The PDK used here is IHP SG13G2 with a modified .lib file: the timing, capacitance and power values were changed, while the .lef, .gds and wire RC files are unchanged. All results below are for the modified .lib, and differ from what the original PDK gives.

--- config.mk ---
export PLATFORM = ihp-sg13g2
export DESIGN_NAME = fetch_pc_ctrl_flat
export DESIGN_NICKNAME = d
export VERILOG_FILES = /design/src/rtl/fetch_pc_ctrl_pkg.sv /design/src/rtl/fetch_pc_ctrl_if.sv /design/src/rtl/fetch_pc_ctrl.sv /design/src/flat_wrapper.sv
export SDC_FILE = /design/constraint.sdc
export NUM_CORES = 1
export LEC_CHECK = 0
export BUFFER_PORTS_ARGS = -buffer_cell sg13g2_buf_2
export CAP_MARGIN = 20
export CORE_AREA = 30 30 109 112
export DETAILED_ROUTE_END_ITERATION = 6
export DIE_AREA = 0 0 139 142
export LIB_FILES = /design/modified/sg13g2_stdcell_typ_1p20V_25C.lib
export PLACE_DENSITY = 0.86
export SETUP_SLACK_MARGIN = 0.3
export SLEW_MARGIN = 0
export SYNTH_ARGS = -nofsm -noshare
export SYNTH_HDL_FRONTEND = slang
export SYNTH_SLANG_ARGS = --single-unit
--- constraint.sdc ---
create_clock -name Clk_i -period 1.55 [get_ports Clk_i]
set_input_delay 0.0775 -clock Clk_i [delete_from_list [all_inputs] [get_ports Clk_i]]
set_output_delay 0.0775 -clock Clk_i [all_outputs]
set_load 0.02 [all_outputs]
--- src/rtl/fetch_pc_ctrl_pkg.sv ---
`default_nettype none
// ============================================================================
//  Module   : fetch_pkg
//  Purpose  : Shared types and constants for the fetch PC controller:
//             sequencer state encoding, advance-length codes, reset vector.
//  Revision : 1.0  initial release
// ============================================================================
package fetch_pkg;

    // Fetch sequencer states
    typedef enum logic [1:0] {
        ST_LOAD = 2'd0,
        ST_RUN  = 2'd1,
        ST_HALT = 2'd2
    } fetch_state_e;

    // AdvLen_i encodings
    localparam logic ADV_ONE = 1'b0;
    localparam logic ADV_TWO = 1'b1;

    // Default PC loaded at reset
    localparam logic [15:0] DEF_RST_VEC = 16'h0000;

endpackage : fetch_pkg
`default_nettype wire

--- src/rtl/fetch_pc_ctrl_if.sv ---
`default_nettype none
// ============================================================================
//  Module   : fetch_if
//  Purpose  : Control/fetch bundle between the core control (master) and the
//             fetch PC controller (slave). Carries advance/redirect/halt
//             requests in, and icmem address/load-mode plus PC status out.
//             RetireCnt_o exists only when RETIRE_CNT_EN is defined.
//  Revision : 1.0  initial release
// ============================================================================
interface fetch_if #(
    parameter int PCW = 16
);
    logic            Adv_i;
    logic            AdvLen_i;
    logic            Redirect_i;
    logic [PCW-1:0]  RedirectPc_i;
    logic            Halt_i;
    logic [PCW-1:0]  Addr_o;
    logic            ML_en_o;
    logic [PCW-1:0]  PcCurr_o;
    logic            InsValid_o;
    logic            Halted_o;
`ifdef RETIRE_CNT_EN
    logic [31:0]     RetireCnt_o;

    modport master (
        output Adv_i, AdvLen_i, Redirect_i, RedirectPc_i, Halt_i,
        input  Addr_o, ML_en_o, PcCurr_o, InsValid_o, Halted_o, RetireCnt_o
    );
    modport slave (
        input  Adv_i, AdvLen_i, Redirect_i, RedirectPc_i, Halt_i,
        output Addr_o, ML_en_o, PcCurr_o, InsValid_o, Halted_o, RetireCnt_o
    );
`else
    modport master (
        output Adv_i, AdvLen_i, Redirect_i, RedirectPc_i, Halt_i,
        input  Addr_o, ML_en_o, PcCurr_o, InsValid_o, Halted_o
    );
    modport slave (
        input  Adv_i, AdvLen_i, Redirect_i, RedirectPc_i, Halt_i,
        output Addr_o, ML_en_o, PcCurr_o, InsValid_o, Halted_o
    );
`endif
endinterface : fetch_if
`default_nettype wire

--- src/rtl/fetch_pc_ctrl.sv ---
`default_nettype none
// ============================================================================
//  Module   : fetch_pc_ctrl
//  Purpose  : Program counter and fetch sequencer for the multi-cycle DLP
//             core. Drives the dual-port icmem address and load mode so the
//             icmem InsCurr/InsNext pair always tracks PcCurr/PcCurr+1
//             across reset, hold, 1/2-word advance and redirect; tracks halt.
//             Optional macro RETIRE_CNT_EN adds a 32-bit retire counter.
//  Revision : 1.0  initial release
// ============================================================================
module fetch_pc_ctrl
    import fetch_pkg::*;
#(
    parameter int             PCW     = 16,
    parameter logic [PCW-1:0] RST_VEC = PCW'(DEF_RST_VEC)
) (
    input  wire logic Clk_i,
    input  wire logic Rst_n_i,
    fetch_if.slave    bus
);

    fetch_state_e    state_q, state_d;
    logic [PCW-1:0]  pc_q, pc_d;
    logic            valid_q, valid_d;
    logic            halted_q, halted_d;
    logic [PCW-1:0]  fetch_addr;
    logic            fetch_ml_en;

    // Next-state, next-PC and icmem address/mode selection
    always_comb begin
        state_d     = state_q;
        pc_d        = pc_q;
        valid_d     = valid_q;
        halted_d    = halted_q;
        fetch_addr  = pc_q;
        fetch_ml_en = 1'b1;

        case (state_q)
            ST_LOAD: begin
                // First fill after reset; only a redirect can change the target
                state_d = ST_RUN;
                valid_d = 1'b1;
                if (bus.Redirect_i) begin
                    fetch_addr = bus.RedirectPc_i;
                    pc_d       = bus.RedirectPc_i;
                end
            end
            ST_RUN: begin
                if (bus.Redirect_i) begin
                    fetch_addr = bus.RedirectPc_i;
                    pc_d       = bus.RedirectPc_i;
                end else if (bus.Adv_i) begin
                    if (bus.Halt_i) begin
                        // Re-read the HALT word pair so icmem stays aligned
                        state_d  = ST_HALT;
                        halted_d = 1'b1;
                    end else if (bus.AdvLen_i == ADV_ONE) begin
                        // Stream: InsNext shifts into InsCurr, fetch PC+2 behind it
                        fetch_addr  = pc_q + PCW'(2);
                        fetch_ml_en = 1'b0;
                        pc_d        = pc_q + PCW'(1);
                    end else begin
                        // Skip the immediate word: reload the pair at PC+2
                        fetch_addr = pc_q + PCW'(2);
                        pc_d       = pc_q + PCW'(2);
                    end
                end
            end
            ST_HALT: begin
                // Target the redirect address so the restart is aligned
                if (bus.Redirect_i) begin
                    fetch_addr = bus.RedirectPc_i;
                    pc_d       = bus.RedirectPc_i;
                    state_d    = ST_RUN;
                    halted_d   = 1'b0;
                end
            end
            default: begin
                state_d = ST_LOAD;
            end
        endcase

        // Hold icmem on the reset vector while reset is asserted
        if (!Rst_n_i) begin
            fetch_addr  = RST_VEC;
            fetch_ml_en = 1'b1;
        end
    end

    // State, PC and status registers
    always_ff @(posedge Clk_i or negedge Rst_n_i) begin
        if (!Rst_n_i) begin
            state_q  <= ST_LOAD;
            pc_q     <= RST_VEC;
            valid_q  <= 1'b0;
            halted_q <= 1'b0;
        end else begin
            state_q  <= state_d;
            pc_q     <= pc_d;
            valid_q  <= valid_d;
            halted_q <= halted_d;
        end
    end

    assign bus.Addr_o     = fetch_addr;
    assign bus.ML_en_o    = fetch_ml_en;
    assign bus.PcCurr_o   = pc_q;
    assign bus.InsValid_o = valid_q;
    assign bus.Halted_o   = halted_q;

`ifdef RETIRE_CNT_EN
    logic [31:0] retire_cnt_q;
    logic        retire_inc;

    // Retire in RUN only; a redirect cycle is accounted for elsewhere
    assign retire_inc = (state_q == ST_RUN) && bus.Adv_i && !bus.Redirect_i;

    // Free-running retire counter, wraps at 2^32
    always_ff @(posedge Clk_i or negedge Rst_n_i) begin
        if (!Rst_n_i) begin
            retire_cnt_q <= 32'd0;
        end else if (retire_inc) begin
            retire_cnt_q <= retire_cnt_q + 32'd1;
        end
    end

    assign bus.RetireCnt_o = retire_cnt_q;
`endif

endmodule : fetch_pc_ctrl
`default_nettype wire

--- src/flat_wrapper.sv ---
// flat-port wrapper written by rule: the top's interface ports become plain ports
module fetch_pc_ctrl_flat import fetch_pkg::*;
#(
    parameter int             PCW     = 16,
    parameter logic [PCW-1:0] RST_VEC = PCW'(DEF_RST_VEC)
)
  (Clk_i, Rst_n_i, bus_Adv_i, bus_AdvLen_i, bus_Redirect_i, bus_RedirectPc_i, bus_Halt_i, bus_Addr_o, bus_ML_en_o, bus_PcCurr_o, bus_InsValid_o, bus_Halted_o);
  fetch_if #(.PCW(PCW)) bus_i ();
  input  wire logic Clk_i;
  input  wire logic Rst_n_i;
  input wire logic [$bits(bus_i.Adv_i)-1:0] bus_Adv_i;
  input wire logic [$bits(bus_i.AdvLen_i)-1:0] bus_AdvLen_i;
  input wire logic [$bits(bus_i.Redirect_i)-1:0] bus_Redirect_i;
  input wire logic [$bits(bus_i.RedirectPc_i)-1:0] bus_RedirectPc_i;
  input wire logic [$bits(bus_i.Halt_i)-1:0] bus_Halt_i;
  output wire logic [$bits(bus_i.Addr_o)-1:0] bus_Addr_o;
  output wire logic [$bits(bus_i.ML_en_o)-1:0] bus_ML_en_o;
  output wire logic [$bits(bus_i.PcCurr_o)-1:0] bus_PcCurr_o;
  output wire logic [$bits(bus_i.InsValid_o)-1:0] bus_InsValid_o;
  output wire logic [$bits(bus_i.Halted_o)-1:0] bus_Halted_o;
  assign bus_i.Adv_i = bus_Adv_i;
  assign bus_i.AdvLen_i = bus_AdvLen_i;
  assign bus_i.Redirect_i = bus_Redirect_i;
  assign bus_i.RedirectPc_i = bus_RedirectPc_i;
  assign bus_i.Halt_i = bus_Halt_i;
  assign bus_Addr_o = bus_i.Addr_o;
  assign bus_ML_en_o = bus_i.ML_en_o;
  assign bus_PcCurr_o = bus_i.PcCurr_o;
  assign bus_InsValid_o = bus_i.InsValid_o;
  assign bus_Halted_o = bus_i.Halted_o;
  fetch_pc_ctrl #(.PCW(PCW), .RST_VEC(RST_VEC)) u_core (.Clk_i(Clk_i), .Rst_n_i(Rst_n_i), .bus(bus_i));
endmodule
--- ihp-sg13g2_excerpts/config.mk ---
# Some lines of ihp-sg13g2/config.mk
# A value set with ?= is a default, which the design's own settings replace.
export DONT_USE_CELLS += \
sg13g2_lgcp_1 \
sg13g2_sighold \
sg13g2_slgcp_1 \
sg13g2_dfrbp_2
export MIN_ROUTING_LAYER    ?= Metal2
export MAX_ROUTING_LAYER    ?= Metal5
--- ihp-sg13g2_excerpts/tech.lef ---
# Some lines of ihp-sg13g2/lef/sg13g2_tech.lef
LAYER Metal1
  TYPE ROUTING ;
  DIRECTION HORIZONTAL ;
  PITCH 0.42 ;
  WIDTH 0.16 ;
END Metal1
LAYER Metal2
  TYPE ROUTING ;
  DIRECTION VERTICAL ;
  PITCH 0.48 ;
  WIDTH 0.20 ;
END Metal2
LAYER Metal3
  TYPE ROUTING ;
  DIRECTION HORIZONTAL ;
  PITCH 0.42 ;
  WIDTH 0.20 ;
END Metal3
LAYER Metal4
  TYPE ROUTING ;
  DIRECTION VERTICAL ;
  PITCH 0.48 ;
  WIDTH 0.20 ;
END Metal4
LAYER Metal5
  TYPE ROUTING ;
  DIRECTION HORIZONTAL ;
  PITCH 0.42 ;
  WIDTH 0.20 ;
END Metal5
# Some lines of ihp-sg13g2/lef/sg13g2_stdcell.lef
SITE CoreSite
  CLASS CORE ;
  SIZE 0.48 BY 3.78 ;
END CoreSite
--- ihp-sg13g2_excerpts/setRC.tcl ---
# Some lines of ihp-sg13g2/setRC.tcl
# Resistance in kohm and capacitance in pF, per um of wire. Final timing uses extracted values instead.
set_layer_rc -layer Metal2 -resistance 2.53519E-03 -capacitance 1.69121E-04
set_layer_rc -layer Metal3 -resistance 1.54329E-03 -capacitance 1.82832E-04
set_layer_rc -layer Metal4 -resistance 6.31424E-04 -capacitance 1.66454E-04
set_layer_rc -layer Metal5 -resistance 6.84051E-04 -capacitance 8.57431E-05
set_wire_rc -signal -resistance 2.07259E-03 -capacitance 1.73072E-04
set_wire_rc -clock -resistance 2.48603E-03 -capacitance 1.44812E-04
--- ihp-sg13g2_excerpts/modified/cells.lib ---
/* modified .lib (not the original values) */
/* Excerpt of the modified library that the flow read. It holds, for a selection of cell families,
   the type with the most instances after synthesis (run 1). Some cells of the worst setup path
   after layout (run 1) are included. Some of that path's arcs have their delay table, with only the
   index points near the path's slews and loads. Where several tables fit an arc's edges, the
   slowest sets its delay; tables that set no delay on this path are left out. Further tables are
   examples, with their first few index points only. Everything else is left out. */
/* /design/modified/sg13g2_stdcell_typ_1p20V_25C.lib (modified) */
library (sg13g2_stdcell_typ_1p20V_25C) {
  delay_model : table_lookup;
  capacitive_load_unit (1,pf);
  leakage_power_unit : "1pW";
  time_unit : "1ns";
  voltage_unit : "1V";
  input_threshold_pct_fall : 50;
  input_threshold_pct_rise : 50;
  nom_voltage : 1.2;
  output_threshold_pct_fall : 50;
  output_threshold_pct_rise : 50;
  slew_lower_threshold_pct_fall : 20;
  slew_lower_threshold_pct_rise : 20;
  slew_upper_threshold_pct_fall : 80;
  slew_upper_threshold_pct_rise : 80;
  power_lut_template (POWER_7x7ds1) {
    variable_1 : input_transition_time;
    variable_2 : total_output_net_capacitance;
  }
  lu_table_template (TIMING_DELAY_7x7ds1) {
    variable_1 : input_net_transition;
    variable_2 : total_output_net_capacitance;
  }
  power_lut_template (passive_POWER_7x1ds1) {
    variable_1 : input_transition_time;
  }
  cell (sg13g2_a21oi_1) {
    area : 9.072;
    cell_leakage_power : 168.281;
    pin (Y) {
      direction : "output";
      function : "!((A1*A2)+B1)";
      max_capacitance : 0.3;
      timing () {
        related_pin : "A1";
        timing_sense : negative_unate;
        timing_type : combinational;
        cell_rise (TIMING_DELAY_7x7ds1) {
          index_1 ("0.0186, 0.0966");
          index_2 ("0.001, 0.0234, 0.039");
          values ( \
            "0.0309607, 0.117944, 0.177366", \
            "0.0479475, 0.139367, 0.199069" \
          );
        }
      }
      internal_power () {
        related_pin : "B1";
        rise_power (POWER_7x7ds1) {
          index_1 ("0.0186, 0.0966");
          index_2 ("0.001, 0.0234, 0.039");
          values ( \
            "0.00125672, 0.00150747, 0.00148434", \
            "0.00122341, 0.00136801, 0.00139492" \
          );
        }
      }
    }
    pin (A1) {
      direction : "input";
      capacitance : 0.00382768;
    }
    pin (A2) {
      direction : "input";
      capacitance : 0.00387285;
    }
    pin (B1) {
      direction : "input";
      capacitance : 0.00365543;
    }
  }
  cell (sg13g2_and2_1) {
    area : 9.072;
    cell_leakage_power : 297.238;
    pin (X) {
      direction : "output";
      function : "(A*B)";
      max_capacitance : 0.3;
      timing () {
        related_pin : "A";
        timing_sense : positive_unate;
        timing_type : combinational;
        cell_rise (TIMING_DELAY_7x7ds1) {
          index_1 ("0.0186, 0.0966, 0.174");
          index_2 ("0.001, 0.0234, 0.039");
          values ( \
            "0.0583418, 0.118872, 0.157331", \
            "0.0866687, 0.148056, 0.186447", \
            "0.105258, 0.167372, 0.205962" \
          );
        }
      }
    }
    pin (A) {
      direction : "input";
      capacitance : 0.00259341;
    }
    pin (B) {
      direction : "input";
      capacitance : 0.00258684;
    }
  }
  cell (sg13g2_buf_1) {
    area : 7.2576;
    cell_leakage_power : 219.531;
    pin (X) {
      direction : "output";
      function : "A";
      max_capacitance : 0.3;
    }
    pin (A) {
      direction : "input";
      capacitance : 0.00251236;
    }
  }
  cell (sg13g2_buf_2) {
    area : 9.072;
    pin (X) {
      direction : "output";
      function : "A";
      max_capacitance : 0.6;
      timing () {
        related_pin : "A";
        timing_sense : positive_unate;
        timing_type : combinational;
        cell_rise (TIMING_DELAY_7x7ds1) {
          index_1 ("0.0186, 0.0966");
          index_2 ("0.001, 0.0468, 0.078");
          values ( \
            "0.0398085, 0.0896034, 0.120677", \
            "0.066391, 0.116953, 0.147992" \
          );
        }
      }
    }
    pin (A) {
      direction : "input";
      capacitance : 0.00290738;
    }
  }
  cell (sg13g2_dfrbpq_1) {
    area : 48.9888;
    cell_leakage_power : 571.778;
    pin (Q) {
      direction : "output";
      function : "IQ";
      max_capacitance : 0.3;
      timing () {
        related_pin : "CLK";
        timing_sense : non_unate;
        timing_type : rising_edge;
        cell_rise (TIMING_DELAY_7x7ds1) {
          index_1 ("0.0186, 0.0966, 0.174");
          index_2 ("0.0234, 0.039");
          values ( \
            "0.261436, 0.312549", \
            "0.306448, 0.357698", \
            "0.336595, 0.387832" \
          );
        }
      }
    }
    pin (CLK) {
      direction : "input";
      capacitance : 0.00337901;
      internal_power () {
        rise_power (passive_POWER_7x1ds1) {
          index_1 ("0.0186, 0.0966");
          values ( \
            "0.00640714, 0.00618309" \
          );
        }
      }
    }
    pin (D) {
      direction : "input";
      capacitance : 0.00173194;
    }
    pin (RESET_B) {
      direction : "input";
      capacitance : 0.00620573;
    }
    ff (IQ,IQN) {
      clear : "RESET_B'";
      clocked_on : "CLK";
      next_state : "D";
    }
  }
  cell (sg13g2_inv_1) {
    area : 5.4432;
    cell_leakage_power : 68.6735;
    pin (Y) {
      direction : "output";
      function : "!(A)";
      max_capacitance : 0.3;
      timing () {
        related_pin : "A";
        timing_sense : negative_unate;
        timing_type : combinational;
        cell_rise (TIMING_DELAY_7x7ds1) {
          index_1 ("0.0186, 0.0966");
          index_2 ("0.001, 0.0234");
          values ( \
            "0.0230325, 0.0950845", \
            "0.0446134, 0.142664" \
          );
        }
      }
    }
    pin (A) {
      direction : "input";
      capacitance : 0.00283878;
    }
  }
  cell (sg13g2_mux2_1) {
    area : 18.144;
    cell_leakage_power : 359.655;
    pin (X) {
      direction : "output";
      function : "(!S*A0)+(S*A1)";
      max_capacitance : 0.3;
      timing () {
        related_pin : "A0";
        timing_sense : positive_unate;
        timing_type : combinational;
        cell_rise (TIMING_DELAY_7x7ds1) {
          index_1 ("0.0186, 0.0966, 0.174");
          index_2 ("0.001, 0.0234");
          values ( \
            "0.0505456, 0.0957274", \
            "0.0732667, 0.118661", \
            "0.0887282, 0.134694" \
          );
        }
      }
    }
    pin (A0) {
      direction : "input";
      capacitance : 0.00291958;
    }
    pin (A1) {
      direction : "input";
      capacitance : 0.00302884;
    }
    pin (S) {
      direction : "input";
      capacitance : 0.00530283;
    }
  }
  cell (sg13g2_nand2_1) {
    area : 7.2576;
    cell_leakage_power : 140.555;
    pin (Y) {
      direction : "output";
      function : "!(A*B)";
      max_capacitance : 0.3;
    }
    pin (A) {
      direction : "input";
      capacitance : 0.00253962;
    }
    pin (B) {
      direction : "input";
      capacitance : 0.00262075;
    }
  }
  cell (sg13g2_nand3_1) {
    area : 9.072;
    pin (Y) {
      direction : "output";
      function : "!(A*B*C)";
      max_capacitance : 0.3;
      timing () {
        related_pin : "C";
        timing_sense : negative_unate;
        timing_type : combinational;
        cell_fall (TIMING_DELAY_7x7ds1) {
          index_1 ("0.0966, 0.174, 0.3294");
          index_2 ("0.001, 0.0234");
          values ( \
            "0.0513936, 0.138733", \
            "0.0619312, 0.155113", \
            "0.0764144, 0.183166" \
          );
        }
      }
    }
    pin (A) {
      direction : "input";
      capacitance : 0.0025342;
    }
    pin (B) {
      direction : "input";
      capacitance : 0.00264835;
    }
    pin (C) {
      direction : "input";
      capacitance : 0.00262167;
    }
  }
  cell (sg13g2_nor2_1) {
    area : 7.2576;
    cell_leakage_power : 165.018;
    pin (Y) {
      direction : "output";
      function : "!(A+B)";
      max_capacitance : 0.3;
    }
    pin (A) {
      direction : "input";
      capacitance : 0.00352719;
    }
    pin (B) {
      direction : "input";
      capacitance : 0.00338611;
    }
  }
  cell (sg13g2_nor4_2) {
    area : 21.7728;
    pin (Y) {
      direction : "output";
      function : "!(A+B+C+D)";
      max_capacitance : 0.6;
      timing () {
        related_pin : "C";
        timing_sense : negative_unate;
        timing_type : combinational;
        cell_rise (TIMING_DELAY_7x7ds1) {
          index_1 ("0.0186, 0.0966, 0.174");
          index_2 ("0.001, 0.0468");
          values ( \
            "0.0585533, 0.234564", \
            "0.0737056, 0.251283", \
            "0.0838912, 0.266827" \
          );
        }
      }
    }
    pin (A) {
      direction : "input";
      capacitance : 0.0066803;
    }
    pin (B) {
      direction : "input";
      capacitance : 0.00663191;
    }
    pin (C) {
      direction : "input";
      capacitance : 0.00657959;
    }
    pin (D) {
      direction : "input";
      capacitance : 0.00641941;
    }
  }
  cell (sg13g2_o21ai_1) {
    area : 9.072;
    cell_leakage_power : 144.37;
    pin (Y) {
      direction : "output";
      function : "!((A1+A2)*B1)";
      max_capacitance : 0.3;
      timing () {
        related_pin : "A1";
        timing_sense : negative_unate;
        timing_type : combinational;
        cell_rise (TIMING_DELAY_7x7ds1) {
          index_1 ("0.0186, 0.0966");
          index_2 ("0.001, 0.0234");
          values ( \
            "0.0534732, 0.178902", \
            "0.0762786, 0.204826" \
          );
        }
      }
      internal_power () {
        related_pin : "B1";
        rise_power (POWER_7x7ds1) {
          index_1 ("0.0186, 0.0966");
          index_2 ("0.001, 0.0234, 0.039");
          values ( \
            "0.000949377, 0.00123727, 0.001233", \
            "0.000863401, 0.00110496, 0.00112681" \
          );
        }
      }
    }
    pin (A1) {
      direction : "input";
      capacitance : 0.00387728;
    }
    pin (A2) {
      direction : "input";
      capacitance : 0.00384169;
    }
    pin (B1) {
      direction : "input";
      capacitance : 0.00369107;
    }
  }
  cell (sg13g2_or2_1) {
    area : 9.072;
    cell_leakage_power : 166.598;
    pin (X) {
      direction : "output";
      function : "(A+B)";
      max_capacitance : 0.3;
      timing () {
        related_pin : "A";
        timing_sense : positive_unate;
        timing_type : combinational;
        cell_rise (TIMING_DELAY_7x7ds1) {
          index_1 ("0.0186, 0.0966");
          index_2 ("0.001, 0.0234");
          values ( \
            "0.0535484, 0.116224", \
            "0.0888539, 0.152027" \
          );
        }
      }
    }
    pin (A) {
      direction : "input";
      capacitance : 0.00234531;
    }
    pin (B) {
      direction : "input";
      capacitance : 0.00218226;
    }
  }
  cell (sg13g2_xnor2_1) {
    area : 14.5152;
    cell_leakage_power : 405.115;
    pin (Y) {
      direction : "output";
      function : "!(A^B)";
      max_capacitance : 0.3;
    }
    pin (A) {
      direction : "input";
      capacitance : 0.00697102;
    }
    pin (B) {
      direction : "input";
      capacitance : 0.0063095;
    }
  }
  cell (sg13g2_xor2_1) {
    area : 14.5152;
    pin (X) {
      direction : "output";
      function : "(A^B)";
      max_capacitance : 0.3;
      timing () {
        related_pin : "B";
        timing_sense : positive_unate;
        timing_type : combinational;
        when : "!A";
        cell_fall (TIMING_DELAY_7x7ds1) {
          index_1 ("0.0186, 0.0966, 0.174");
          index_2 ("0.001, 0.0234, 0.039");
          values ( \
            "0.0785356, 0.13762, 0.171755", \
            "0.108813, 0.169298, 0.203725", \
            "0.12943, 0.191437, 0.226277" \
          );
        }
      }
    }
    pin (A) {
      direction : "input";
      capacitance : 0.00712413;
    }
    pin (B) {
      direction : "input";
      capacitance : 0.00636816;
    }
  }
}
# results with the modified .lib
* Word level (Yosys, flattened, before mapping)
Index checks and enable logic that the tools add are counted.
** Storage, ports and cells
- Register bits :: 20
- Input port bits :: 22
- Output and inout port bits :: 35
- Logic and storage cells :: 48
** Cells by class
- Add/subtract/negate cells :: 2
- Equal/unequal tests :: 8
- Mux-type cells :: 27
- Reductions and logical operators :: 7
** Operator list (number)
- 16-bit two-way mux :: 9
- 16-bit one-hot mux with 2 select lines :: 2
- 16-bit by 1-bit adder with 16-bit output (second input constant) :: 1
- 16-bit by 2-bit adder with 16-bit output (second input constant) :: 1
- 1-bit two-way mux :: 10
- 2-bit two-way mux :: 4
- 2-bit != test (second input constant) :: 4
- 3-bit != test (second input constant) :: 2
- 2-bit one-hot mux with 3 select lines :: 1
- 5-bit AND reduction :: 1
- 4-bit AND reduction :: 1
- 2-bit nonzero test :: 2
- 3-bit AND reduction :: 1
- 2-bit by 1-bit == test with 1-bit output (second input constant) :: 1
- 2-bit == test (second input constant) :: 1
- 2-bit logical NOT :: 1
- 1-bit one-hot mux with 2 select lines :: 1
- 2-bit OR reduction :: 1

* Depth between registers and ports, before layout
Gate-level depths: netlist (run 1).
- Depth in word-level cells :: 6
- Mapped depth :: 8
- Gate-level depth less buffers :: 5

* Worst setup path after synthesis (run 1)
Ideal clock, no wire load.
- Path type :: register -> register
- Start point :: register u_core.pc_q[5] (netlist: u_core.bus.PcCurr_o[5])
- End point :: register u_core.pc_q[15] (netlist: u_core.bus.PcCurr_o[15])
- Setup time :: 0.140 ns
- Arrival time :: 1.005 ns
- Data required time :: 1.410 ns
- Slack :: 0.404 ns
- Stages on the path, launching flop included :: 6
- Buffers on the path :: 0
- Clock period less this slack :: 1.146 ns
- Cells stage by stage :: dfrbpq_1 nand4_1 nor4_2 and2_2 or3_1 and4_1
** Between the ends
- Word-level cells in the longest chain between the ends :: 6
- Elaborated cells between the ends (all ways) :: 7
- Classes of those cells :: add/sub (2); mux (5)
** RTL lines
- start: declaration :: RTL line fetch_pc_ctrl.sv:23 : logic [PCW-1:0] pc_q, pc_d;
- start signal: assignment :: RTL line fetch_pc_ctrl.sv:99 : pc_q <= pc_d;
- 16-bit by 1-bit adder with 16-bit output / 16-bit by 2-bit adder with 16-bit output (equally long branches) :: RTL line fetch_pc_ctrl.sv:61, fetch_pc_ctrl.sv:65
- 16-bit two-way mux (*) :: RTL line fetch_pc_ctrl.sv:57 : end else if (bus.AdvLen_i == ADV_ONE) begin
- 16-bit two-way mux (*) :: RTL line fetch_pc_ctrl.sv:53 : if (bus.Halt_i) begin
- 16-bit two-way mux (*) :: RTL line fetch_pc_ctrl.sv:52 : end else if (bus.Adv_i) begin
- 16-bit two-way mux (*) :: RTL line fetch_pc_ctrl.sv:49 : if (bus.Redirect_i) begin
- 16-bit one-hot mux with 2 select lines (*) :: RTL line fetch_pc_ctrl.sv:38 : case (state_q)
Mark *: on every way between the ends. The rest lies on a longest branch, timed or not. The select of a mux whose other input is x is not followed.
A chain may end at the register's enable or synchronous reset.

* Worst setup path after layout (run 1)
- Start point :: register u_core.pc_q[7] (netlist: u_core.bus.PcCurr_o[7])
- End point :: output bus_Addr_o[15]
** Between the ends
- Word-level cells in the longest chain between the ends :: 6
** RTL lines
- 16-bit by 2-bit adder with 16-bit output :: RTL line fetch_pc_ctrl.sv:59, fetch_pc_ctrl.sv:64
- 16-bit two-way mux :: RTL line fetch_pc_ctrl.sv:53
- 16-bit two-way mux :: RTL line fetch_pc_ctrl.sv:52
- 16-bit two-way mux :: RTL line fetch_pc_ctrl.sv:49
- 16-bit one-hot mux with 2 select lines :: RTL line fetch_pc_ctrl.sv:38
- 16-bit two-way mux :: RTL line fetch_pc_ctrl.sv:84 : if (!Rst_n_i) begin
- end: declaration :: RTL line flat_wrapper.sv:16 : output wire logic [$bits(bus_i.Addr_o)-1:0] bus_Addr_o;
Every way passes these cells.

* Use of the excerpt's cells after synthesis (run 1)
** Instances and area
- o21ai_1 :: number 39, area of all instances 353.8 µm²
- nor2_1 :: number 31, area of all instances 225.0 µm²
- a21oi_1 :: number 30, area of all instances 272.2 µm²
- nand2_1 :: number 23, area of all instances 166.9 µm²
- dfrbpq_1 :: number 20, area of all instances 979.8 µm²
- inv_1 :: number 15, area of all instances 81.6 µm²
- buf_1 :: number 12, area of all instances 87.1 µm²
- and2_1 :: number 10, area of all instances 90.7 µm²
- nand3_1 :: number 9, area of all instances 81.6 µm²
- xnor2_1 :: number 5, area of all instances 72.6 µm²
- or2_1 :: number 5, area of all instances 45.4 µm²
- xor2_1 :: number 4, area of all instances 58.1 µm²
- buf_2 :: number 4, area of all instances 36.3 µm²
- nor4_2 :: number 1, area of all instances 21.8 µm²
- mux2_1 :: number 1, area of all instances 18.1 µm²
- other types (13) :: number 88, area of all instances 999.4 µm²
- all cells :: number 297, area of all instances 3590.4 µm²

* Slew, load and delay along the final worst setup path (run 1)
Extracted parasitics: loads include the wires, and delays are computed at the effective capacitance, not at the whole load.
** Launch
- Path type :: register -> output
- Launch clock arrival :: 0.1321 ns
** Arcs
- dfrbpq_1 :: pins CLK to Q, transitions rise to rise, wire delay to the input 0.0000 ns, input slew 0.0296 ns, fanout 6, output load 0.0305 pF, cell delay 0.2908 ns
- nand4_1 :: pins D to Y, transitions rise to fall, wire delay to the input 0.0007 ns, input slew 0.1526 ns, fanout 3, output load 0.0166 pF, cell delay 0.1553 ns
- nor4_2 :: pins C to Y, transitions fall to rise, wire delay to the input 0.0001 ns, input slew 0.1336 ns, fanout 5, output load 0.0275 pF, cell delay 0.1827 ns
- nand3_1 :: pins C to Y, transitions rise to fall, wire delay to the input 0.0005 ns, input slew 0.1818 ns, fanout 1, output load 0.0076 pF, cell delay 0.0903 ns
- xor2_1 :: pins B to X, transitions fall to fall, wire delay to the input 0.0000 ns, input slew 0.0660 ns, fanout 1, output load 0.0064 pF, cell delay 0.1113 ns
- o21ai_1 :: pins A1 to Y, transitions fall to rise, wire delay to the input 0.0000 ns, input slew 0.0718 ns, fanout 1, output load 0.0046 pF, cell delay 0.0893 ns
- buf_2 :: pins A to X, transitions rise to rise, wire delay to the input 0.0000 ns, input slew 0.0664 ns, fanout 1, output load 0.0250 pF, cell delay 0.0823 ns
** At the end point
- Arrival time :: 1.1359 ns
- Data required time :: 1.4725 ns
- Slack :: 0.3366 ns

# results with the modified .lib
==> results of run 1 <==
[layout make-up]
cell class | instances | share of cell area (%)
multi-input cells | 245 | 55.27
flip-flops and latches | 20 | 22.83
clock buffers | 5 | 1.679
inverters | 15 | 1.888
repair buffers | 93 | 18.34
[worst max-delay path, stage by stage, from the launching register on]
cell and delay, ps:
dfrbpq_1 290, nand4_1 160, nor4_2 180, nand3_1 90, xor2_1 110, o21ai_1 90
buf_2 80
[cell usage in the layout, fill, tap and decap left out, drive strengths merged]
| cell | count |
|---|---|
| a21o | 7 |
| a21oi | 30 |
| a221oi | 16 |
| a22oi | 8 |
| and2 | 11 |
| and3 | 3 |
| and4 | 3 |
| buf | 98 |
| dfrbpq | 20 |
| inv | 15 |
| mux2 | 1 |
| nand2 | 23 |
| nand2b | 15 |
| nand3 | 9 |
| nand4 | 9 |
| nor2 | 31 |
| nor2b | 8 |
| nor3 | 11 |
| nor4 | 5 |
| o21ai | 39 |
| or2 | 5 |
| or3 | 2 |
| xnor2 | 5 |
| xor2 | 4 |
[what timing repair did]
action / CTS / global route
pin swaps: 1 / 0
cloned: 0 / 0
resized for setup: 0 / 10
setup endpoints to repair: 3 / 10
setup buffers: 2 / 2
[logic make-up after synthesis]
logic type / synth area share, %
DFF: 27.29
and+or+nand+nor: 33.40
buffers and inverters: 6.367
muxes: 0.5053
AOI/OAI and AO/OA: 28.80
xor gates and xnor gates: 3.639
[stage by stage]
| stage | hold WS (ps) | power, mW | cell area (sq um) | util (%) | setup WS (ps) |
|---|---|---|---|---|---|
| after CTS | 88.23 | 1.368 | 4286 | 68.58 | 305.7 |
| after global placement | 237.5 | 1.133 | 4191 | 67.07 | 404.0 |
| after global routing | 87.65 | 1.470 | 4324 | 69.19 | 242.9 |
| after detailed placement | 234.9 | 1.149 | 4191 | 67.07 | 338.6 |
| final | 95.57 | 1.377 | 4324 | 69.19 | 336.6 |
| after floorplan | 173.4 | 0.9158 | 3591 | - | 404.5 |
[worst max path at each step]
stage,to,slack (ps),cells past startpoint
after floorplan,u_core.bus.PcCurr_o[15],400,5
after global placement,u_core.bus.PcCurr_o[15],400,5
after detailed placement,u_core.bus.PcCurr_o[15],340,5
after CTS,bus_Addr_o[15],310,7
after global routing,bus_Addr_o[15],240,6
final,bus_Addr_o[15],340,6
[routing by layer]
layer	vias to the layer above	GRT usage [%]	routed length [um]
Metal4	4	0.2338	856
Metal3	163	10.85	4506
Metal5	-	0.07180	59
Metal2	1142	18.05	5026
Metal1	1247	-	-
[state kept, by name, summed over array words and instances (netlist names)]
signal and flops:
u_core.bus.Halted_o 1, u_core.bus.PcCurr_o 16, u_core.state_q 2, u_core.bus.InsValid_o 1
[report_power, final]
| part | internal, mW | switching [mW] |
|---|---|---|
| combinational | 0.176 | 0.456 |
| sequential | 0.460 | 0.0750 |
| clock | 0.0729 | 0.137 |
| total | 0.708 | 0.668 |
==> flow_summary_export.csv, run 1 <==
group,metric,value,unit
global_routing,grt_usage,7.073,%
setup_path,r2r-end,"u_core.bus.PcCurr_o[12]",
floorplan,core,0.006249,sq mm
setup_path,worstSetupPathType,"reg -> out",
synth,synth.avg_cell_area,12.09,sq um
status,status,"completed",
timing,clock_skew,5.818,ps
floorplan,n_tap_cell,0,
synth,synth_ff_type,"dfrbpq_1",
placed_design,io_buffers,56,
synth,yosys-top-cells-area,"dfrbpq_1 (27%), o21ai_1 (9.9%), a21oi_1 (7.6%), a221oi_1 (6.5%), nor2_1 (6.3%)",
cells_and_area,layout.nets,402,
synth,yosysWarningCount,1,
setup_path,crit_path_max_fanout,6,
job,max_cap_violations,0,
min_path,min_delay_worst_endpoint,"u_core.bus.PcCurr_o[14]",
clock_network,cts_buffers,5,
synth,synth_cells,297,
synth,synth_seq_area_share,27.29,%
global_routing,grt_antenna_before_repair,0,
floorplan,start_util,57.46,%
min_path,min_from,"bus_RedirectPc_i[14]",
setup_path,rrSetupSlack,390,ps
timing,setup_viol,0,
floorplan,dieArea,0.01974,sq mm
synth,synth_top_area_share,27.29,%
synth,synthTopCellsByCount,"o21ai_1 (39), nor2_1 (31), a21oi_1 (30), nand2_1 (23), dfrbpq_1 (20)",
timing,rsz0062_at_grt,"yes",
floorplan,fp.dieW,139,um
setup_path,cp.arrival,1140,ps
cells_and_area,multi_input_area,0.002390,sq mm
setup_path,end_kind,"output pin",
routing,vias,2556,
floorplan,die_h,142,um
timing,fmax,824.1,MHz
routing,drtIter0Drc,222,
cells_and_area,drive_above_1_share,19.84,%
routing,wl,10.45,mm
placed_design,dp_cells,369,
clock_network,root_buffer,"buf_4",
cells_and_area,area_growth,20.41,%
power_and_ir_drop,leakage,240.3,nW
setup_path,crit_start,"u_core.bus.PcCurr_o[7]",
synth,synthesis.nets,319,
setup_path,cp-start-kind,"register",
timing,worstMarginPinSlew,228.4,ps
power_and_ir_drop,peakVddDrop,5.910,mV
synth,synth_area,0.003591,sq mm
global_routing,grt_pass1_wl,15.81,mm
global_routing,grt_max_degree,9,
cells_and_area,nFillCells,348,
clock_network,htreeDepth,2,
routing,drtAntennaViolNets,0,
placed_design,gp_congestion,0.5091,
timing,hold_viol_final,0,
global_routing,grt_pass1_vias,2411,
cells_and_area,antenna_cells,0,
clock_network,cts_hold_buf,0,
floorplan,std_cell_rows,21,
cells_and_area,ff_latch_area,987.0,sq um
min_path,hold_class,"in -> reg",
clock_network,insertion_delay,140,ps
floorplan,io_pins,57,
synth,ys_seq_elements,20,
setup_path,r2r_cells,6,
clock_network,clock_sinks,20,
clock_network,clk_pin_slew_worst_paths,40,ps
timing,worst_slew_margin_rel,90.89,%
synth,synth_most_common_cell,"o21ai_1",
timing,finalCritPeriodShare,78.28,%
setup_path,r2r-start,"u_core.state_q[1]",
routing,viasPerCell,6.762,
power_and_ir_drop,power_density,318.5,mW/mm^2
placed_design,dp_hpwl,8.419,mm
setup_path,crit_required,1470,ps
synth,synthDistinctLibCells,28,
clock_network,cts.path.max_buffers,2,
timing,setup_tns,0,ps
cells_and_area,final_cell_count_no_fill,378,
timing,drv_fanout,0,
routing,first_pass_iters,4,
timing,period_minus_slack,1213,ps
global_routing,grt_overflow,0,
routing,wire_per_inst,27.64,um
min_path,min_path_cells,3,
synth,yosys.area.top_type,"dfrbpq_1",
clock_network,cts_tree,"done",
timing,drv_slew,0,
routing,drc_errors,0,
Power figures use the tool's default switching activity.
==> run 2: changes to the inputs <==
Settings changed: CORE_AREA 30 30 109 112 to 30 30 116 119, DIE_AREA 0 0 139 142 to 0 0 146 149, PLACE_DENSITY 0.86 to 0.77.
Clock period 1.55 ns to 1.04 ns, I/O delays scaled along.
# results with the modified .lib
==> run 2 against run 1 <==
  * The flow now finishes with violations (negative setup slack)
  * Via count increased by 34%
  * Clock power increased by 76%
  * Final cell count increased by 29%
  * Critical path type unchanged
  * Highest routed layer unchanged
==> flow_summary_export.csv, run 2 (synthesis results as in run 1) <==
group,metric,value,unit
timing,rsz0062_at_grt,"yes",
floorplan,io_pins,57,
floorplan,die_h,149,um
global_routing,grt_overflow,0,
setup_path,crit_top_cell,"buf_2",
global_routing,grt_pass1_vias,2650,
timing,setup_slack,-86.34,ps
status,violations,"negative setup slack",
timing,drv_slew,0,
min_path,hold_class,"in -> reg",
cells_and_area,nFillCells,318,
setup_path,end_kind,"output pin",
setup_path,r2r_cells,9,
timing,drv_fanout,0,
setup_path,cp.arrival,1070,ps
setup_path,slowest_stage,"dfrbpq_2",
cells_and_area,final_common_cell,"buf_1",
timing,worst_slew_margin_rel,88.97,%
routing,drc_errors,0,
routing,viasPerCell,7.057,
routing,wl_metal3,6.070,mm
timing,fmax,887.8,MHz
timing,setup_viol,13,
placed_design,io_buffers,56,
clock_network,cts_hold_buf,0,
floorplan,n_tap_cell,0,
cells_and_area,largest_reg_flops,16,
floorplan,fp.dieW,146,um
cells_and_area,antenna_cells,0,
routing,drtIter0Drc,443,
clock_network,root_buffer,"buf_4",
routing,drtAntennaViolNets,0,
clock_network,cts.path.max_buffers,2,
cells_and_area,drive_above_1_share,34.09,%
routing,top_layer_used,"Metal5",
power_and_ir_drop,power_density,456.2,mW/mm^2
cells_and_area,layout.nets,508,
global_routing,grt_antenna_before_repair,0,
routing,route.metal4.wl,2.435,mm
setup_path,crit_family,"flip-flops",
setup_path,crit_path_max_fanout,4,
timing,clock_skew,7.194,ps
status,status,"complete, but fails checks",
setup_path,crit_required,990,ps
clock_network,htreeDepth,2,
setup_path,r2r-start,"u_core.state_q[0]",
floorplan,std_cell_rows,23,
clock_network,cts_tree,"done",
placed_design,dp_hpwl,9.102,mm
clock_network,cts_buffers,5,
setup_path,worstSetupPathType,"reg -> out",
setup_path,cp-start-kind,"register",
setup_path,rrSetupSlack,-10,ps
timing,hold_viol_final,0,
clock_network,clk_pin_slew_worst_paths,40,ps
min_path,min_from,"bus_RedirectPc_i[10]",
min_path,min_path_cells,3,
min_path,min_delay_worst_endpoint,"u_core.bus.PcCurr_o[10]",
setup_path,r2r-end,"u_core.bus.PcCurr_o[7]",
routing,metal2Wirelength,6.985,mm
timing,finalCritPeriodShare,108.3,%
routing,vias,3437,
setup_path,crit_chain,"nand4_1 > buf_4 > nor4_2 > buf_2 > nand3_1 > xor2_1 > o21ai_1 > buf_2",
setup_path,max_stage_delay,270,ps
routing,wire_per_inst,32.14,um
global_routing,grt_pass1_wl,18.42,mm
routing,wl,15.65,mm
routing,first_pass_iters,5,
power_and_ir_drop,power,2.579,mW
clock_network,insertion_delay,140,ps
floorplan,start_util,48.34,%
cells_and_area,fin_util,76.09,%
placed_design,gp_congestion,0.5315,
global_routing,grt_usage,7.355,%
floorplan,core,0.007428,sq mm
timing,worstMarginPinSlew,276.5,ps
clock_network,clock_sinks,20,
timing,period_minus_slack,1126,ps
cells_and_area,area_growth,57.40,%
floorplan,dieArea,0.02175,sq mm
job,max_cap_violations,0,
setup_path,cp_num_buf_inv,3,
cells_and_area,mostFrequentLayoutCells,"buf_1 (95), buf_2 (87), o21ai_1 (39), a21oi_1 (24), nor2_1 (23)",
power_and_ir_drop,leakage,283.9,nW
global_routing,grt_max_degree,9,
power_and_ir_drop,peakVddDrop,6.416,mV
## run 2: power by group
| group | internal (mW) | switching, mW |
|---|---|---|
| clock network | 0.129 | 0.240 |
| registers | 0.693 | 0.0965 |
| logic | 0.459 | 0.960 |
| total | 1.28 | 1.30 |
## run 2: cell type report
cell class	count	area, sq um	area share [%]
Sequential cell	20	1002	17.72
Timing Repair Buffer	199	1911	33.80
Clock buffer	8	94.35	1.669
Inverter	15	87.09	1.541
Multi-Input combinational cell	245	2558	45.26
## run 2: worst max path at each step
stage,start,endpoint,slack [ps],cells past startpoint
2_1_floorplan,u_core.bus.PcCurr_o[6],u_core.bus.PcCurr_o[15],-10,5
3_3_place_gp,u_core.state_q[0],u_core.bus.PcCurr_o[6],80,5
3_5_place_dp,u_core.bus.PcCurr_o[1],bus_Addr_o[5],60,7
4_1_cts,u_core.bus.PcCurr_o[3],bus_Addr_o[14],0.9,8
5_1_grt,u_core.bus.PcCurr_o[4],bus_Addr_o[8],-120,8
6_report,u_core.bus.PcCurr_o[1],bus_Addr_o[15],-90,8
## run 2: routing by layer
layer	vias to the layer above	GRT usage, %
Metal1	1465	-
Metal2	1590	19.28
Metal3	358	10.89
Metal4	24	0.3586
Metal5	-	0
## run 2: worst register-to-register path, stage by stage, from the launching register on
cell      delay, ps
dfrbpq_2        240
buf_1            60
buf_1            50
nand2b_1         60
buf_2            70
nor3_2           70
buf_2            70
a21oi_2          30
or2_1           120
a221oi_1        120
## run 2: stage by stage
step                      std cells  setup slack [ps]  area, sq um  setup TNS, ps  hold WS (ps)
after floorplan                 297            -12.83         3725         -12.83         147.9
after global placement          387             83.16         4427              0         207.8
after detailed placement        387             62.20         4427              0         203.0
after CTS                       433            0.9088         5017              0         59.98
after global routing            487            -120.3         5652          -1056         61.99
final                           487            -86.34         5652         -522.4         62.08
## run 2: repair_timing
action,in CTS,in global routing
setup buffers,38,54
setup endpoints to repair,35,34
resized for setup,45,46
pin swaps,31,47
==> run 3: changes to the inputs <==
Settings changed: ABC_AREA set to 1, CORE_AREA 30 30 116 119 to 30 30 117 120, DIE_AREA 0 0 146 149 to 0 0 147 150, PLACE_DENSITY 0.77 to 0.76.
# results with the modified .lib
==> run 3 against run 2 <==
  * The flow now finishes without violations
  * Clock skew rose by 0.82 ps
  * Largest power group unchanged
  * Worst hold slack improved by 31 ps
  * Critical path depth increased by 2
  * Critical path type unchanged
  * Sequential share of layout area decreased by 0.24 points
  * Non-clock buffer count shrank 27
  * Final area is 2.1% higher
  * Register-to-register slack improved by 70 ps
  * Sequential power up 44%
  * Final cell count is 3.3% higher
  * Clock power is 5.9% lower
  * Global-route usage grew 0.076 points
==> flow_summary_export.csv, run 3 <==
group,metric,value,unit
status,status,"completed",
power_and_ir_drop,power_density,971.6,mW/mm^2
synth,synthesis.nets,358,
clock_network,insertion_delay,140,ps
setup_path,crit_path_max_fanout,4,
synth,synthTopCellsByCount,"nand2_1 (79), nand3_1 (38), inv_1 (37), a21oi_1 (33), nor2_1 (27)",
setup_path,cp-start-kind,"register",
global_routing,grt_pass1_wl,18.59,mm
routing,drtIter0Drc,532,
clock_network,root_buffer,"buf_4",
clock_network,cts.path.max_buffers,2,
cells_and_area,antenna_cells,0,
setup_path,crit_top_cell,"buf_2",
clock_network,cts_buffers,5,
cells_and_area,drive_above_1_share,43.34,%
routing,drc_errors,0,
cells_and_area,largest_reg_flops,16,
timing,setup_tns,0,ps
synth,synth.avg_cell_area,10.85,sq um
synth,yosys.area.top_type,"dfrbpq_1",
synth,yosysWarningCount,1,
floorplan,die_h,150,um
setup_path,rrSetupSlack,60,ps
setup_path,crit_chain,"buf_2 > inv_4 > nor2_2 > nand2_2 > nor2b_2 > buf_2 > nand4_1 > nand3_1 > a21oi_2 > buf_8",
synth,synthDistinctLibCells,26,
power_and_ir_drop,pwr-share-clk,6.2,%
setup_path,end_kind,"output pin",
synth,synth_ff_type,"dfrbpq_1",
setup_path,max_stage_delay,240,ps
routing,first_pass_iters,5,
clock_network,cts_hold_buf,0,
synth,synth_comb_area_leader,"simple AND/OR/NAND/NOR gates",
global_routing,grt_antenna_before_repair,0,
setup_path,crit_required,990,ps
timing,rsz0062_at_grt,"yes",
cells_and_area,final_cell_count_no_fill,503,
setup_path,worst-path-stages,10,
clock_network,cts_tree,"done",
routing,wl,14.85,mm
cells_and_area,fin_util,76.81,%
placed_design,gp_congestion,0.5206,
global_routing,grt_pass1_vias,2826,
synth,synth_mux_area_share,0,%
min_path,hold_class,"in -> reg",
synth,ys_seq_elements,20,
routing,drtAntennaViolNets,0,
placed_design,io_buffers,56,
cells_and_area,layout.nets,525,
floorplan,fp.dieW,147,um
clock_network,clk_pin_slew_worst_paths,40,ps
job,max_cap_violations,0,
power_and_ir_drop,netSwitchingPower,3.175,mW
routing,viasPerCell,6.694,
synth,synthSimpleGateAreaFrac,43.96,%
timing,hold_slack,93.22,ps
power_and_ir_drop,internal_power,2.431,mW
floorplan,dieArea,0.02205,sq mm
clock_network,htreeDepth,2,
setup_path,worstSetupPathType,"reg -> out",
placed_design,dp_cells,405,
cells_and_area,nFillCells,294,
floorplan,io_pins,57,
setup_path,r2r_cells,14,
global_routing,grt_max_degree,9,
floorplan,start_util,48.53,%
power_and_ir_drop,combPwrFrac,73.4,%
timing,clock_skew,8.019,ps
floorplan,n_tap_cell,0,
cells_and_area,mostFrequentLayoutCells,"buf_2 (82), buf_1 (66), nand2_1 (55), nand3_1 (38), nand2_2 (32)",
clock_network,clock_sinks,20,
setup_path,crit_family,"simple AND/OR/NAND/NOR gates",
synth,synth_most_common_cell,"nand2_1",
synth,synth_xor_xnor_area_share,0,%
timing,fmax,999.3,MHz
synth,synth_area,0.003645,sq mm
placed_design,dp_hpwl,8.667,mm
timing,period_minus_slack,1001,ps
global_routing,grt_overflow,0,
synth,synth_compound_area_share,18.40,%
routing,vias,3367,
min_path,min_path_cells,3,
power_and_ir_drop,pwr-share-seq,20.4,%
cells_and_area,final_common_cell,"buf_2",
timing,setup_viol,0,
setup_path,cp_num_buf_inv,4,
power_and_ir_drop,power,5.606,mW
power_and_ir_drop,leakage,297.3,nW
floorplan,std_cell_rows,23,
synth,synth_cells,336,
setup_path,slowest_stage,"dfrbpq_2",
synth,synth_seq_area_share,26.88,%
setup_path,cp.arrival,950,ps
cells_and_area,area_growth,58.29,%
synth,synth_top_area_share,26.88,%
timing,finalCritPeriodShare,96.22,%
timing,drv_slew,0,
routing,wire_per_inst,29.52,um
synth,yosys-top-cells-area,"dfrbpq_1 (27%), nand2_1 (16%), nand3_1 (9.5%), a21oi_1 (8.2%), inv_1 (5.5%)",
timing,hold_viol_final,0,
timing,worst_slew_margin_rel,91.52,%
power_and_ir_drop,peakVddDrop,12.75,mV
power_and_ir_drop,swShare,56.63,%
timing,worstMarginPinSlew,212.6,ps
floorplan,core,0.007512,sq mm
timing,drv_fanout,0,
global_routing,grt_usage,7.431,%
## run 3: cell families (layout without fill, tap and decap cells)
group           Yosys count  count (layout)
flops                    20              20
simple gates            193             193
buf+inv                  54             221
compound gates           69              69
## run 3: layout make-up
cell class,count,area [sq um],area share (%)
Sequential cell,20,1009,17.48
Timing Repair Buffer,172,1829,31.70
Multi-Input combinational cell,262,2562,44.40
Inverter,42,283.0,4.906
Clock buffer,7,87.09,1.509
## run 3: power groups by stage
stage | logic [mW] | registers, mW | clock network, mW
finish | 4.11 | 1.14 | 0.348
detailed placement | 2.43 | 1.25 | 0
CTS | 3.33 | 1.13 | 0.347
global route | 4.35 | 1.18 | 0.383
floorplan | 1.60 | 1.32 | 0
global placement | 2.40 | 1.25 | 0
## run 3: path summary, 6_finish.rpt
| path | startpoint | to |
|---|---|---|
| worst max-delay path | u_core.bus.PcCurr_o[3] | bus_Addr_o[15] |
| worst min-delay path | bus_AdvLen_i | u_core.bus.PcCurr_o[0] |
| worst max register to register | u_core.state_q[1] | u_core.bus.PcCurr_o[4] |
| worst min register to register | u_core.bus.InsValid_o | u_core.bus.InsValid_o |
| max in group asynchronous | Rst_n_i | u_core.bus.PcCurr_o[1] |
| min in group asynchronous | Rst_n_i | u_core.bus.PcCurr_o[15] |
## run 3: layer usage
| metal | vias to the layer above | routed length, um | global-route usage (%) |
|---|---|---|---|
| Metal1 | 1468 | - | - |
| Metal2 | 1514 | 6805 | 19.82 |
| Metal3 | 374 | 5619 | 10.71 |
| Metal4 | 11 | 2348 | 0.3976 |
| Metal5 | - | 74 | 0 |
## run 3: what timing repair did
| item | 4_1_cts | 5_1_grt |
|---|---|---|
| endpoints found under the setup margin | 37 | 36 |
| setup buffers | 57 | 34 |
| cloned | 0 | 0 |
| pin swaps | 28 | 33 |
| gates resized for setup | 78 | 36 |
## run 3: per-stage QoR
| step | cell area (sq um) | setup slack (ps) |
|---|---|---|
| finish | 5770 | 39.28 |
| floorplan | 3825 | 245.4 |
| CTS | 5267 | 116.7 |
| detailed placement | 4344 | 95.13 |
| global placement | 4344 | 144.8 |
| global route | 5770 | -16.90 |
## run 3: tightest hold or removal path, stage by stage
cell     delay, ps
buf_2           60
a21oi_2         50
o21ai_1         40
